## src/rtl/nickjhay_readout_seq_if.sv

```systemverilog
// Debug-output bus of the readout/greeting sequencer: register-file read port
// plus the beat stream. The sequencer is the master.
interface nickjhay_readout_seq_if #(
  parameter int WORD_W = 16,
  parameter int NREGS  = 8,
  parameter int OUT_W  = 8
);
  localparam int AW = $clog2(NREGS);

  logic [AW-1:0]     reg_rd_addr_o;
  logic [WORD_W-1:0] reg_rd_data_i;
  logic [OUT_W-1:0]  out_data_o;
  logic              out_valid_o;
  logic              busy_o;

  modport master (
    output reg_rd_addr_o,
    output out_data_o,
    output out_valid_o,
    output busy_o,
    input  reg_rd_data_i
  );

  modport slave (
    input  reg_rd_addr_o,
    input  out_data_o,
    input  out_valid_o,
    input  busy_o,
    output reg_rd_data_i
  );
endinterface

```

## src/rtl/nickjhay_readout_seq.sv

```systemverilog
// Readout/greeting sequencer: dumps the register file MSB-chunk first, or says "hi".
// Optional trailing XOR checksum beat enabled by defining READOUT_CHECKSUM_EN.
module nickjhay_readout_seq #(
  parameter int WORD_W = 16,
  parameter int NREGS  = 8,
  parameter int OUT_W  = 8
) (
  input  logic                    clk,
  input  logic                    rst,
  input  logic                    readout_i,
  input  logic                    sayhi_i,
  nickjhay_readout_seq_if.master  bus
);
  localparam int BEATS = WORD_W / OUT_W;
  localparam int AW    = $clog2(NREGS);
  localparam int BW    = (BEATS > 1) ? $clog2(BEATS) : 1;

  typedef enum logic [2:0] {
    S_IDLE,
    S_FETCH,
    S_SHIFT,
    S_HI0,
    S_HI1
`ifdef READOUT_CHECKSUM_EN
    , S_CSUM
`endif
  } state_e;

  state_e             state_q, state_d;
  logic [AW-1:0]      r_q, r_d;
  logic [BW-1:0]      b_q, b_d;
  logic [WORD_W-1:0]  sreg_q, sreg_d;
  logic               ro_q, ro_d;
  logic               hi_q, hi_d;
  logic [OUT_W-1:0]   out_data_q, out_data_d;
  logic               out_valid_q, out_valid_d;
  logic               busy_q, busy_d;
`ifdef READOUT_CHECKSUM_EN
  logic [OUT_W-1:0]   csum_q, csum_d;
`endif

  logic               ro_edge, hi_edge;
  logic [WORD_W-1:0]  shifted;

  assign ro_edge = readout_i & ~ro_q;
  assign hi_edge = sayhi_i & ~hi_q;
  assign shifted = sreg_q << OUT_W;

  // Outputs are registered one step ahead: out_data_d is the beat the next state presents.
  // NOTE: every variable assigned in always_comb gets a default first, so no path infers a latch.
  always_comb begin
    state_d     = state_q;
    r_d         = r_q;
    b_d         = b_q;
    sreg_d      = sreg_q;
    ro_d        = readout_i;
    hi_d        = sayhi_i;
    out_data_d  = '0;
    out_valid_d = 1'b0;
`ifdef READOUT_CHECKSUM_EN
    csum_d      = csum_q;
`endif

    case (state_q)
      S_IDLE: begin
        if (ro_edge) begin
          state_d = S_FETCH;
          r_d     = '0;
`ifdef READOUT_CHECKSUM_EN
          csum_d  = '0;
`endif
        end else if (hi_edge) begin
          state_d     = S_HI0;
          out_data_d  = OUT_W'(8'h68);
          out_valid_d = 1'b1;
        end
      end

      S_FETCH: begin
        sreg_d      = bus.reg_rd_data_i;
        b_d         = '0;
        state_d     = S_SHIFT;
        out_data_d  = bus.reg_rd_data_i[WORD_W-1 -: OUT_W];
        out_valid_d = 1'b1;
      end

      S_SHIFT: begin
        sreg_d = shifted;
        b_d    = b_q + BW'(1);
`ifdef READOUT_CHECKSUM_EN
        csum_d = csum_q ^ sreg_q[WORD_W-1 -: OUT_W];
`endif
        if (b_q == BW'(BEATS - 1)) begin
          b_d = '0;
          if (r_q < AW'(NREGS - 1)) begin
            r_d     = r_q + AW'(1);
            state_d = S_FETCH;
          end else begin
            // Parking r at 0 keeps the read address quiet outside a dump.
            r_d = '0;
`ifdef READOUT_CHECKSUM_EN
            state_d     = S_CSUM;
            out_data_d  = csum_d;
            out_valid_d = 1'b1;
`else
            state_d     = S_IDLE;
`endif
          end
        end else begin
          out_data_d  = shifted[WORD_W-1 -: OUT_W];
          out_valid_d = 1'b1;
        end
      end

      S_HI0: begin
        state_d     = S_HI1;
        out_data_d  = OUT_W'(8'h69);
        out_valid_d = 1'b1;
      end

      S_HI1: state_d = S_IDLE;

`ifdef READOUT_CHECKSUM_EN
      S_CSUM: state_d = S_IDLE;
`endif

      default: state_d = S_IDLE;
    endcase

    busy_d = (state_d != S_IDLE);
  end

  // NOTE: sequential state uses non-blocking assignments so every flop samples pre-edge values.
  always_ff @(posedge clk or posedge rst) begin
    if (rst) begin
      state_q     <= S_IDLE;
      r_q         <= '0;
      b_q         <= '0;
      sreg_q      <= '0;
      ro_q        <= 1'b0;
      hi_q        <= 1'b0;
      out_data_q  <= '0;
      out_valid_q <= 1'b0;
      busy_q      <= 1'b0;
`ifdef READOUT_CHECKSUM_EN
      csum_q      <= '0;
`endif
    end else begin
      state_q     <= state_d;
      r_q         <= r_d;
      b_q         <= b_d;
      sreg_q      <= sreg_d;
      ro_q        <= ro_d;
      hi_q        <= hi_d;
      out_data_q  <= out_data_d;
      out_valid_q <= out_valid_d;
      busy_q      <= busy_d;
`ifdef READOUT_CHECKSUM_EN
      csum_q      <= csum_d;
`endif
    end
  end

  assign bus.reg_rd_addr_o = r_q;
  assign bus.out_data_o    = out_data_q;
  assign bus.out_valid_o   = out_valid_q;
  assign bus.busy_o        = busy_q;

endmodule

```

## src/flat_wrapper.sv

```systemverilog
// flat-port wrapper written by rule: the top's interface ports become plain ports
module nickjhay_readout_seq_flat 
#(
  parameter int WORD_W = 16,
  parameter int NREGS  = 8,
  parameter int OUT_W  = 8
)
  (clk, rst, readout_i, sayhi_i, bus_reg_rd_addr_o, bus_out_data_o, bus_out_valid_o, bus_busy_o, bus_reg_rd_data_i);
  nickjhay_readout_seq_if #(.WORD_W(WORD_W), .NREGS(NREGS), .OUT_W(OUT_W)) bus_i ();
  input  logic clk;
  input  logic rst;
  input  logic readout_i;
  input  logic sayhi_i;
  output wire logic [$bits(bus_i.reg_rd_addr_o)-1:0] bus_reg_rd_addr_o;
  output wire logic [$bits(bus_i.out_data_o)-1:0] bus_out_data_o;
  output wire logic [$bits(bus_i.out_valid_o)-1:0] bus_out_valid_o;
  output wire logic [$bits(bus_i.busy_o)-1:0] bus_busy_o;
  input wire logic [$bits(bus_i.reg_rd_data_i)-1:0] bus_reg_rd_data_i;
  assign bus_reg_rd_addr_o = bus_i.reg_rd_addr_o;
  assign bus_out_data_o = bus_i.out_data_o;
  assign bus_out_valid_o = bus_i.out_valid_o;
  assign bus_busy_o = bus_i.busy_o;
  assign bus_i.reg_rd_data_i = bus_reg_rd_data_i;
  nickjhay_readout_seq #(.WORD_W(WORD_W), .NREGS(NREGS), .OUT_W(OUT_W)) u_core (.clk(clk), .rst(rst), .readout_i(readout_i), .sayhi_i(sayhi_i), .bus(bus_i));
endmodule
```

## config.mk

```make
export PLATFORM = ihp-sg13g2
export DESIGN_NAME = nickjhay_readout_seq_flat
export DESIGN_NICKNAME = d
export VERILOG_FILES = /design/src/rtl/nickjhay_readout_seq_if.sv /design/src/rtl/nickjhay_readout_seq.sv /design/src/flat_wrapper.sv
export SDC_FILE = /design/constraint.sdc
export NUM_CORES = 1
export LEC_CHECK = 0
export BUFFER_PORTS_ARGS = -buffer_cell sg13g2_buf_1
export CAP_MARGIN = 10
export CORE_MARGIN = 20
export CORE_UTILIZATION = 45
export CTS_BUF_LIST = sg13g2_buf_16
export DETAILED_ROUTE_END_ITERATION = 7
export PLACE_DENSITY = 0.72
export SLEW_MARGIN = 20
export SYNTH_ARGS = -nofsm -noshare
export SYNTH_HDL_FRONTEND = slang
export SYNTH_SLANG_ARGS = --single-unit
```

## constraint.sdc

```tcl
create_clock -name clk -period 0.8 [get_ports clk]
set_input_delay 0.16 -clock clk [delete_from_list [all_inputs] [get_ports clk]]
set_output_delay 0.16 -clock clk [all_outputs]
set_load 0.03 [all_outputs]
```

Yosys cells after proc, flatten, opt, wreduce, memory -nomap -nowiden:

Index checks and enable logic that the tools add are counted.

* output and inout bits: 13
* input bits: 20
* memories kept: 0
* flip-flop bits (word level): 27
* latch bits: 0
* memory bits (read-only): 0
* bits in writable memories: 0
* word-level logic and storage cells: 47

* multiply operators: 0
* reduce and logical (&&, ||, !) cells: 6
* multiplexer cells: 20
* shift-type cells: 0
* bitwise operators: 4
* divide/modulo/power cells: 0
* eq/ne operators: 5
* add/subtract/negate cells: 2
* $lt $le $gt $ge: 1

Operator list (count)
* $pmux 8 s4: 1
* $mux 3: 6
* $mux 8: 2
* $pmux 8 s2: 1
* $pmux 3 s4: 1
* $mux 7: 1
* $eq 3x2->1 const B: 2
* $pmux 3 s2: 1
* $mux 1: 5
* $ne 2x1->1 const B: 2
* $reduce_bool 2->1: 2
* $add 3x1->3 const B: 1
* $eq 3x1->1 const B: 1
* $logic_not 3->1: 1
* $lt 3x3->1 const B: 1
* $pmux 1 s3: 1
* $reduce_and 3->1: 1
* $reduce_bool 3->1: 1
* $and 1x1->1: 2
* $not 1->1: 2
* $pmux 1 s2: 1
* $reduce_or 2->1: 1
* $add 1x1->1 const B: 1

Longest topological paths before layout:

Gate-level depths: netlist of run 1.

* depth in word-level cells: 6
* depth in mapped cells: 6
* depth with buffers taken out: 4

Worst setup path before layout of run 1:

OpenSTA, ideal clock, no wires.

* kind: register to register
* start: register u_core.r_q[0], in the netlist u_core.bus.reg_rd_addr_o[0]
* end: register u_core.r_q[2], in the netlist u_core.bus.reg_rd_addr_o[2]
* stages on the path, launching flop included: 5
* required time: 681 ps
* setup time: 119 ps
* buffers on the path: 0
* arrival time: 661 ps
* slack: 20 ps
* period minus slack after synthesis: 780 ps
* path through: dfrbpq_1 > nand3_1 > mux2_1 > a22oi_1 > inv_1

* longest elaborated chain between the ends: 4
* elaborated cells between the ends (all ways): 5
* classes of those cells: 1 x add/sub; 1 x order compare; 3 x mux

RTL lines
* start: declaration: RTL line nickjhay_readout_seq.sv:30 `logic [AW-1:0] r_q, r_d;`
* start signal: assignment: RTL line nickjhay_readout_seq.sv:150 `r_q <= r_d;`
* $add 3x1->3 / $lt 3x3->1 (equally long branches): RTL line nickjhay_readout_seq.sv:96, nickjhay_readout_seq.sv:95
* $mux 3 *: RTL line nickjhay_readout_seq.sv:95 `if (r_q < AW'(NREGS - 1)) begin`
* $mux 3 *: RTL line nickjhay_readout_seq.sv:93 `if (b_q == BW'(BEATS - 1)) begin`
* $pmux 3 s2 *: RTL line nickjhay_readout_seq.sv:64 `case (state_q)`

Mark *: on every way between the ends. The rest lies on a longest branch, timed or not. The select of a mux whose other input is x is not followed.
A chain may end at the register's enable or synchronous reset.

Worst setup path in the final report of run 1:

* start: register u_core.state_q[0]
* end: register u_core.sreg_q[2]

* longest elaborated chain between the ends: 2
* elaborated cells between the ends (all ways): 4
* classes of those cells: 2 x eq/ne; 1 x mux; 1 x reduce/logical

RTL lines
* start: declaration: RTL line nickjhay_readout_seq.sv:29 `state_e state_q, state_d;`
* start signal: assignment: RTL line nickjhay_readout_seq.sv:149 `state_q <= state_d;`
* $eq 3x2->1 / $eq 3x1->1 (equally long branches): RTL line nickjhay_readout_seq.sv:64
* $pmux 8 s2 / $reduce_bool 2->1 (equally long branches)
* end signal: assignment: RTL line nickjhay_readout_seq.sv:152 `sreg_q <= sreg_d;`
* end: declaration: RTL line nickjhay_readout_seq.sv:32 `logic [WORD_W-1:0] sreg_q, sreg_d;`

Parallel ways exist; a longest one is shown, timed or not.

==> results.toml, run 1 <==
[run_status]
status = "complete, no violations"

[clocking]
clock_path_buffers = 2
cts_sinks = 27
clk_latency_ns = 0.13
cts_root_buffer = "buf_16"
cts_tree = "done"
cts_made_buffers = 5
clkTransAtPathRegs_ns = 0.02
htreeDepth = 2

[power_and_ir_drop]
total_power_uw = 6170
p_leak_uw = 0.135
p_per_area_nw_per_um2 = 2070
ir_drop_uv = 32000

[global_route]
grt_pass1_wl_um = 7080
grt_max_degree = 9
grt_pass1_vias = 1137
overflow = 0
track_usage_pct = 5.20
antenna_found_initial = 0

[timing]
rsz0062_at_grt = "true"
timing.hold.ws_ns = 0.123
finClkSkew_ns = 0.00139
slew_violations = 0
finalSetupViolCount = 0
min_period_ns = 0.766
worst_pin_slew_ns = 0.176
period_share_pct = 95.7
hold_viol = 0
tns_ns = 0
max_freq_mhz = 1310
drv_fanout = 0
max_slew_margin_pct = 93.0

[floorplanning]
rows = 18
num_io_pins = 33
die_x_um = 112
start_util_pct = 48.1
die_height_um = 112
core_area_um2 = 4870
tap_cells = 0
die_area_um2 = 12600

[route]
dr_wl_metal4_um = 135
ant_nets = 0
wl_metal3_um = 1890
drt_iter0_drc = 76
drc_errors = 0
routedWlPerCell_um = 24.4
viasPerCell = 6.19
wl_um = 4590
drt-pass1-iter-count = 4
wl_metal2_um = 2560
via_count = 1163

[logic_synthesis]
syn_inst = 135
yosysTopAreaCell = "dfrbpq_1"
syn_area_per_cell_um2 = 17.3
ys_warn_count = 1
syn_area_um2 = 2340
yosys-top-cells-area = "dfrbpq_1 (57%), a22oi_1 (6.0%), nand2_1 (5.9%)"
ys_seq_area_share_pct = 56.5
synth_top_area_share_pct = 56.5
yosysUniqueCellTypes = 22
ys_seq_elements = 27
synth_nets = 155
synth_flop_cell = "dfrbpq_1"

[worst_setup_path]
path_class = "flop to flop"
r2r_setup_slack_ns = 0.03
cp.arrival_ns = 0.77
endpoint = "u_core.sreg_q[2]"
r2r-end = "u_core.sreg_q[2]"
crit_buf_inv = 1
endpoint_kind = "flop"
cp_max_fo = 8
cpPeakStageDelay_ns = 0.22
ff2ff_path_depth = 4
slowest_stage = "dfrbpq_2"
cp_top_family = "flip-flops"
crit_chain = "inv_4 > nor2_2 > a22oi_1 > o21ai_1"
critPathLaunch = "u_core.state_q[0]"
cp.depth = 4
r2r_start = "u_core.state_q[0]"
cp-start-kind = "flop"
worst_ep_required_time_ns = 0.80

[place]
io_buffers = 32
hpwlAfterDp_um = 3590
gp_congestion = 0.497
dp_cells = 178

[layout]
postLayoutCoreUtil_pct = 61.4
drive_gt1_share_pct = 19.1
layout_common_cells = "buf_1 (43), dfrbpq_1 (23), nand2_1 (17)"
instances_no_fill = 188
final_nets = 209
area_delta_synth_final_pct = 27.6
antenna-diode-count = 0
mostFrequentLayoutCell = "buf_1"
final.fill_count = 265

[job]
maxCapViolCount = 0

[worst_hold_path]
hp-class = "input port to flop"
area by class of cell:
type / instances / area, um2 / area share (%)
repair buffers: 55 / 490 / 16.4
inverters: 9 / 59.9 / 2.00
multi-input cells: 91 / 875 / 29.3
clock buffers: 5 / 227 / 7.59
flip-flops and latches: 27 / 1330 / 44.5
clock inverters: 1 / 5.44 / 0.182
worst min-delay path by stage:
stage | depth (start not counted) | end | slack, ns | start
after global routing | 1 | u_core.ro_q | 0.12 | readout_i
after global placement | 1 | u_core.hi_q | 0.26 | sayhi_i
after floorplan | 0 | u_core.hi_q | 0.19 | sayhi_i
after CTS | 1 | u_core.hi_q | 0.11 | sayhi_i
final | 1 | u_core.hi_q | 0.12 | sayhi_i
after detailed placement | 1 | u_core.hi_q | 0.26 | sayhi_i
power by group:
| part | total, uW | switching, uW | internal, uW |
|---|---|---|---|
| registers | 2950 | 299 | 2650 |
| logic | 1940 | 1160 | 783 |
| clock network | 1280 | 368 | 914 |
sequential cells by signal, summed over array words and instances, names as in the netlist:
| signal | count |
|---|---|
| u_core.bus.out_valid_o | 1 |
| u_core.state_q | 3 |
| u_core.bus.reg_rd_addr_o | 3 |
| u_core.bus.busy_o | 1 |
| u_core.ro_q | 1 |
| u_core.hi_q | 1 |
| u_core.bus.out_data_o | 8 |
| u_core.b_q | 1 |
| u_core.sreg_q | 8 |
layer usage:
| layer | track usage [%] | up-vias | part of all wire, % |
|---|---|---|---|
| Metal5 | 0 | - | 0 |
| Metal4 | 0 | 0 | 2.9 |
| Metal3 | 7.76 | 26 | 41 |
| Metal2 | 13.9 | 537 | 56 |
| Metal1 | - | 600 | - |
cell families after synthesis:
kind of cell    after synthesis  synth area share [%]
simple gates                 49                  18.0
flops                        27                  56.5
buf+inv                      17                  7.52
mux                           1                 0.775
compound gates               41                  17.2
stage by stage:
stage	area (um2)	setup slack (ns)
final	2990	0.0341
after global routing	2990	-0.0333
after CTS	2890	0.00438
after detailed placement	2650	-0.00594
after global placement	2650	0.0206
after floorplan	2340	0.0203
cells in the mapped netlist (4+ instances only):
| cell type | n |
|---|---|
| dfrbpq_1 | 27 |
| nand2_1 | 19 |
| o21ai_1 | 14 |
| a22oi_1 | 13 |
| a21oi_1 | 12 |
| nand3_1 | 7 |
| inv_1 | 6 |
| nor3_1 | 5 |
| buf_2 | 4 |
| nor2_1 | 4 |
worst register-to-register path: stages, from the launching register on:
cell and delay, ns:
dfrbpq_2 0.22, inv_4 0.05, nor2_2 0.15, a22oi_1 0.10, o21ai_1 0.11
repair_timing:
item	4_1_cts	5_1_grt
resized for setup	3	16
setup buffers	0	4
pin swaps	1	10
setup endpoints to repair	7	18
endpoints found under the hold margin	0	0
hold buffers	0	0
(Power assumes the default switching activity.)
==> run 2, diff against run 1 <==
--- a/config.mk
+++ b/config.mk
@@ -8,10 +8,10 @@
 export BUFFER_PORTS_ARGS = -buffer_cell sg13g2_buf_1
 export CAP_MARGIN = 10
 export CORE_MARGIN = 20
-export CORE_UTILIZATION = 45
+export CORE_UTILIZATION = 48
 export CTS_BUF_LIST = sg13g2_buf_16
 export DETAILED_ROUTE_END_ITERATION = 7
-export PLACE_DENSITY = 0.72
+export PLACE_DENSITY = 0.77
 export SLEW_MARGIN = 20
 export SYNTH_ARGS = -nofsm -noshare
 export SYNTH_HDL_FRONTEND = slang
==> results.toml, run 2 (synthesis results as in run 1) <==
[run_status]
status = "finished with violations"
violations = "setup timing"

[clocking]
htreeDepth = 2
clkTransAtPathRegs_ns = 0.02
clock_path_buffers = 2
cts_root_buffer = "buf_16"
cts_tree = "done"
clk_latency_ns = 0.13
cts_made_buffers = 5
cts_sinks = 27

[layout]
area_delta_synth_final_pct = 27.7
antenna-diode-count = 0
layout_common_cells = "buf_1 (41), dfrbpq_1 (22), nand2_1 (17)"
final_nets = 209
mostFrequentLayoutCell = "buf_1"
drive_gt1_share_pct = 20.2
instances_no_fill = 188

[floorplanning]
die_area_um2 = 12100
rows = 17
start_util_pct = 52.3
die_x_um = 110
core_area_um2 = 4470
num_io_pins = 33
tap_cells = 0
die_height_um = 110

[timing]
drv_fanout = 0
finalSetupViolCount = 2
period_share_pct = 105
slew_violations = 0
max_slew_margin_pct = 92.6
min_period_ns = 0.837
tns_ns = -0.0437
timing.hold.ws_ns = 0.120
rsz0062_at_grt = "true"
worst_pin_slew_ns = 0.186
fin_ws_ns = -0.0373
hold_viol = 0
finClkSkew_ns = 0.00192
max_freq_mhz = 1190

[route]
dr_wl_metal4_um = 193
viasPerCell = 6.32
wl_um = 4800
drc_errors = 0
ant_nets = 0
drt-pass1-iter-count = 5
wl_metal2_um = 2650
via_count = 1189
wl_metal3_um = 1950
drt_iter0_drc = 91
routedWlPerCell_um = 25.5

[worst_setup_path]
cp_max_fo = 8
endpoint_kind = "flop"
cp.arrival_ns = 0.84
path_class = "flop to flop"
cp-start-kind = "flop"
worst_ep_required_time_ns = 0.81
ff2ff_path_depth = 5

[worst_hold_path]
hold_depth = 1
hp-class = "input port to flop"

[global_route]
track_usage_pct = 5.56
grt_pass1_wl_um = 7280
grt_pass1_vias = 1147
grt_max_degree = 9
antenna_found_initial = 0
overflow = 0

[place]
hpwlAfterDp_um = 3490
dp_cells = 176
gp_congestion = 0.502
io_buffers = 32

[job]
maxCapViolCount = 0

[power_and_ir_drop]
ir_drop_uv = 20200
p_leak_uw = 0.118
p_per_area_nw_per_um2 = 2090
-- run 2: changes by cell type in the layout (fill, tap and decap cells not counted) --
cell,previous run,this run
a21oi_1,12,10
a21oi_2,0,2
buf_1,43,41
buf_2,6,9
buf_4,2,0
buf_8,4,5
dfrbpq_1,23,22
dfrbpq_2,4,5
nor2_1,2,4
nor2_2,5,3
nor4_1,2,3
nor4_2,1,0
-- run 2: metrics by stage --
step	power [uW]	setup slack (ns)	area (um2)	utilization (%)
after detailed placement	4700	0.00318	2640	59.0
after global routing	6540	-0.0958	2990	66.8
after global placement	4620	0.0194	2640	59.0
final	6250	-0.0373	2990	66.8
after CTS	6060	0.00176	2880	64.5
after floorplan	4230	0.0203	2340	-
-- run 2: layout make-up --
class	count	area (um2)
Inverter	9	59.9
Clock buffer	5	227
Fill cell	205	1480
Timing Repair Buffer	55	497
Sequential cell	27	1330
Clock inverter	1	5.44
Multi-Input combinational cell	91	867
-- run 2: what timing repair did --
action / 4_1_cts / 5_1_grt
endpoints found under the hold margin: 0 / 0
resized for setup: 5 / 15
pin swaps: 3 / 11
setup endpoints to repair: 6 / 14
setup buffers: 0 / 6
hold buffers: 0 / 0
cloned: 0 / 0
-- run 2: worst max-delay path: stages, from the launching register on --
cell	delay [ns]
dfrbpq_2	0.22
inv_4	0.05
nor2_2	0.15
buf_1	0.12
a22oi_1	0.07
o21ai_1	0.09
-- run 2: per-layer routing --
metal	vias up	share of wire, %	GRT usage [%]
Metal5	-	0	0
Metal4	0	4.0	0
Metal3	41	41	8.33
Metal2	552	55	14.7
Metal1	596	-	-
-- run 2: path summary, 6_finish.rpt --
| path | start | to | slack [ns] |
|---|---|---|---|
| max | u_core.state_q[0] | u_core.sreg_q[5] | -0.04 |
| min | sayhi_i | u_core.hi_q | 0.12 |
| max reg2reg | u_core.state_q[0] | u_core.sreg_q[5] | -0.04 |
| min reg2reg | u_core.state_q[2] | u_core.bus.out_data_o[0] | 0.31 |
| max in group asynchronous | rst | u_core.hi_q | 0.29 |
| min in group asynchronous | rst | u_core.state_q[2] | 0.30 |
-- run 2: power breakdown --
part           internal (uW)  switching, uW
clock                    914            374
sequential              2660            292
combinational            815           1200
==> run 3, diff against run 2 <==
--- a/config.mk
+++ b/config.mk
@@ -11,6 +11,7 @@
 export CORE_UTILIZATION = 48
 export CTS_BUF_LIST = sg13g2_buf_16
 export DETAILED_ROUTE_END_ITERATION = 7
+export MAX_ROUTING_LAYER = Metal4
 export PLACE_DENSITY = 0.77
 export SLEW_MARGIN = 20
 export SYNTH_ARGS = -nofsm -noshare
==> results.toml, run 3 (synthesis results as in run 1) <==
[timing]
tns_ns = -0.0487
max_slew_margin_pct = 92.5
finClkSkew_ns = 0.00191
slew_violations = 0
hold_viol = 0
max_freq_mhz = 1190
period_share_pct = 105
min_period_ns = 0.843
finalSetupViolCount = 2
fin_ws_ns = -0.0428
drv_fanout = 0
rsz0062_at_grt = "true"
worst_pin_slew_ns = 0.187
timing.hold.ws_ns = 0.119

[power_and_ir_drop]
ir_drop_uv = 20100
clkPwrFrac_pct = 20.6
p_seq_share_pct = 47.2
switching_share_pct = 29.8
total_power_uw = 6250
p_comb_share_pct = 32.2
p_leak_uw = 0.118
p_switching_uw = 1860
p_per_area_nw_per_um2 = 2090
p_int_uw = 4390

[worst_setup_path]
cp.arrival_ns = 0.85
r2r_start = "u_core.state_q[0]"
path_class = "flop to flop"
crit_buf_inv = 2
cpPeakStageDelay_ns = 0.22
worst_ep_required_time_ns = 0.81
cp-start-kind = "flop"
r2r-end = "u_core.sreg_q[5]"
ff2ff_path_depth = 5
cp_max_fo = 8
r2r_setup_slack_ns = -0.04
crit_chain = "inv_4 > nor2_2 > buf_1 > a22oi_1 > o21ai_1"
slowest_stage = "dfrbpq_2"
cp_top_family = "flip-flops"
endpoint_kind = "flop"

[floorplanning]
die_height_um = 110
start_util_pct = 52.3
num_io_pins = 33
die_area_um2 = 12100
tap_cells = 0
core_area_um2 = 4470
die_x_um = 110
rows = 17

[clocking]
cts_sinks = 27
cts_root_buffer = "buf_16"
clk_latency_ns = 0.13
clock_path_buffers = 2
cts_made_buffers = 5
cts_tree = "done"
htreeDepth = 2
clkTransAtPathRegs_ns = 0.02

[layout]
multi_input_area_um2 = 867
drive_gt1_share_pct = 20.2
seq_area_um2 = 1330
final_nets = 209
layout_common_cells = "buf_1 (41), dfrbpq_1 (22), nand2_1 (17)"
area_delta_synth_final_pct = 27.7
final.fill_count = 205
mostFrequentLayoutCell = "buf_1"
postLayoutCoreUtil_pct = 66.8
antenna-diode-count = 0

[route]
ant_nets = 0
drt-pass1-iter-count = 4
wl_um = 4790
drc_errors = 0
via_count = 1173
drt_iter0_drc = 119
routedWlPerCell_um = 25.5
viasPerCell = 6.24

[place]
io_buffers = 32
hpwlAfterDp_um = 3490
gp_congestion = 0.622

[run_status]
status = "finished with violations"
violations = "setup timing"

[global_route]
overflow = 0
track_usage_pct = 7.76
grt_max_degree = 9
grt_pass1_wl_um = 7290
antenna_found_initial = 0
grt_pass1_vias = 1147

[worst_hold_path]
hold_end = "u_core.hi_q"
hold_depth = 1
hp-class = "input port to flop"
hp-start = "sayhi_i"

[job]
maxCapViolCount = 0
run 3: stage by stage:
stage / cells / instance area, um2 / worst slack (ns)
2_1_floorplan: 135 / 2340 / 0.0203
3_3_place_gp: 176 / 2640 / 0.0194
3_5_place_dp: 176 / 2640 / 0.00318
4_1_cts: 182 / 2880 / 0.00176
5_1_grt: 188 / 2990 / -0.0958
6_report: 188 / 2990 / -0.0428
run 3: layout make-up:
type	count	share of cell area [%]
clock buffer	5	7.59
clock inverter	1	0.182
inverter	9	2.00
multi-input combinational	91	29.0
sequential	27	44.6
timing repair buffer	55	16.6
run 3: how the worst max path moves through the flow:
| stage | from | to | slack, ns | cells after the start |
|---|---|---|---|---|
| detailed placement | u_core.state_q[1] | u_core.bus.reg_rd_addr_o[0] | 0.003 | 4 |
| finish | u_core.state_q[0] | u_core.sreg_q[5] | -0.04 | 5 |
| global route | u_core.state_q[0] | u_core.sreg_q[5] | -0.1 | 5 |
| global placement | u_core.state_q[1] | u_core.bus.reg_rd_addr_o[1] | 0.02 | 4 |
| floorplan | u_core.bus.reg_rd_addr_o[0] | u_core.bus.reg_rd_addr_o[2] | 0.02 | 4 |
| CTS | u_core.b_q | u_core.bus.out_data_o[2] | 0.002 | 4 |
run 3: what timing repair did:
action	in CTS	in global routing
resized for setup	5	15
pin swaps	3	12
hold buffers	0	0
endpoints found under the setup margin	6	14
setup buffers	0	6
run 3: per-layer routing:
layer   routed length, um  track usage [%]
Metal3               1950             8.30
Metal2               2630             14.8
Metal5                  0                -
Metal4                211                0
run 3: power groups by stage:
stage,clock (uW),combinational [uW],sequential (uW)
2_1_floorplan,0,1150,3080
3_3_place_gp,0,1730,2890
3_5_place_dp,0,1790,2910
4_1_cts,1310,1830,2920
5_1_grt,1340,2220,2990
6_report,1290,2010,2950
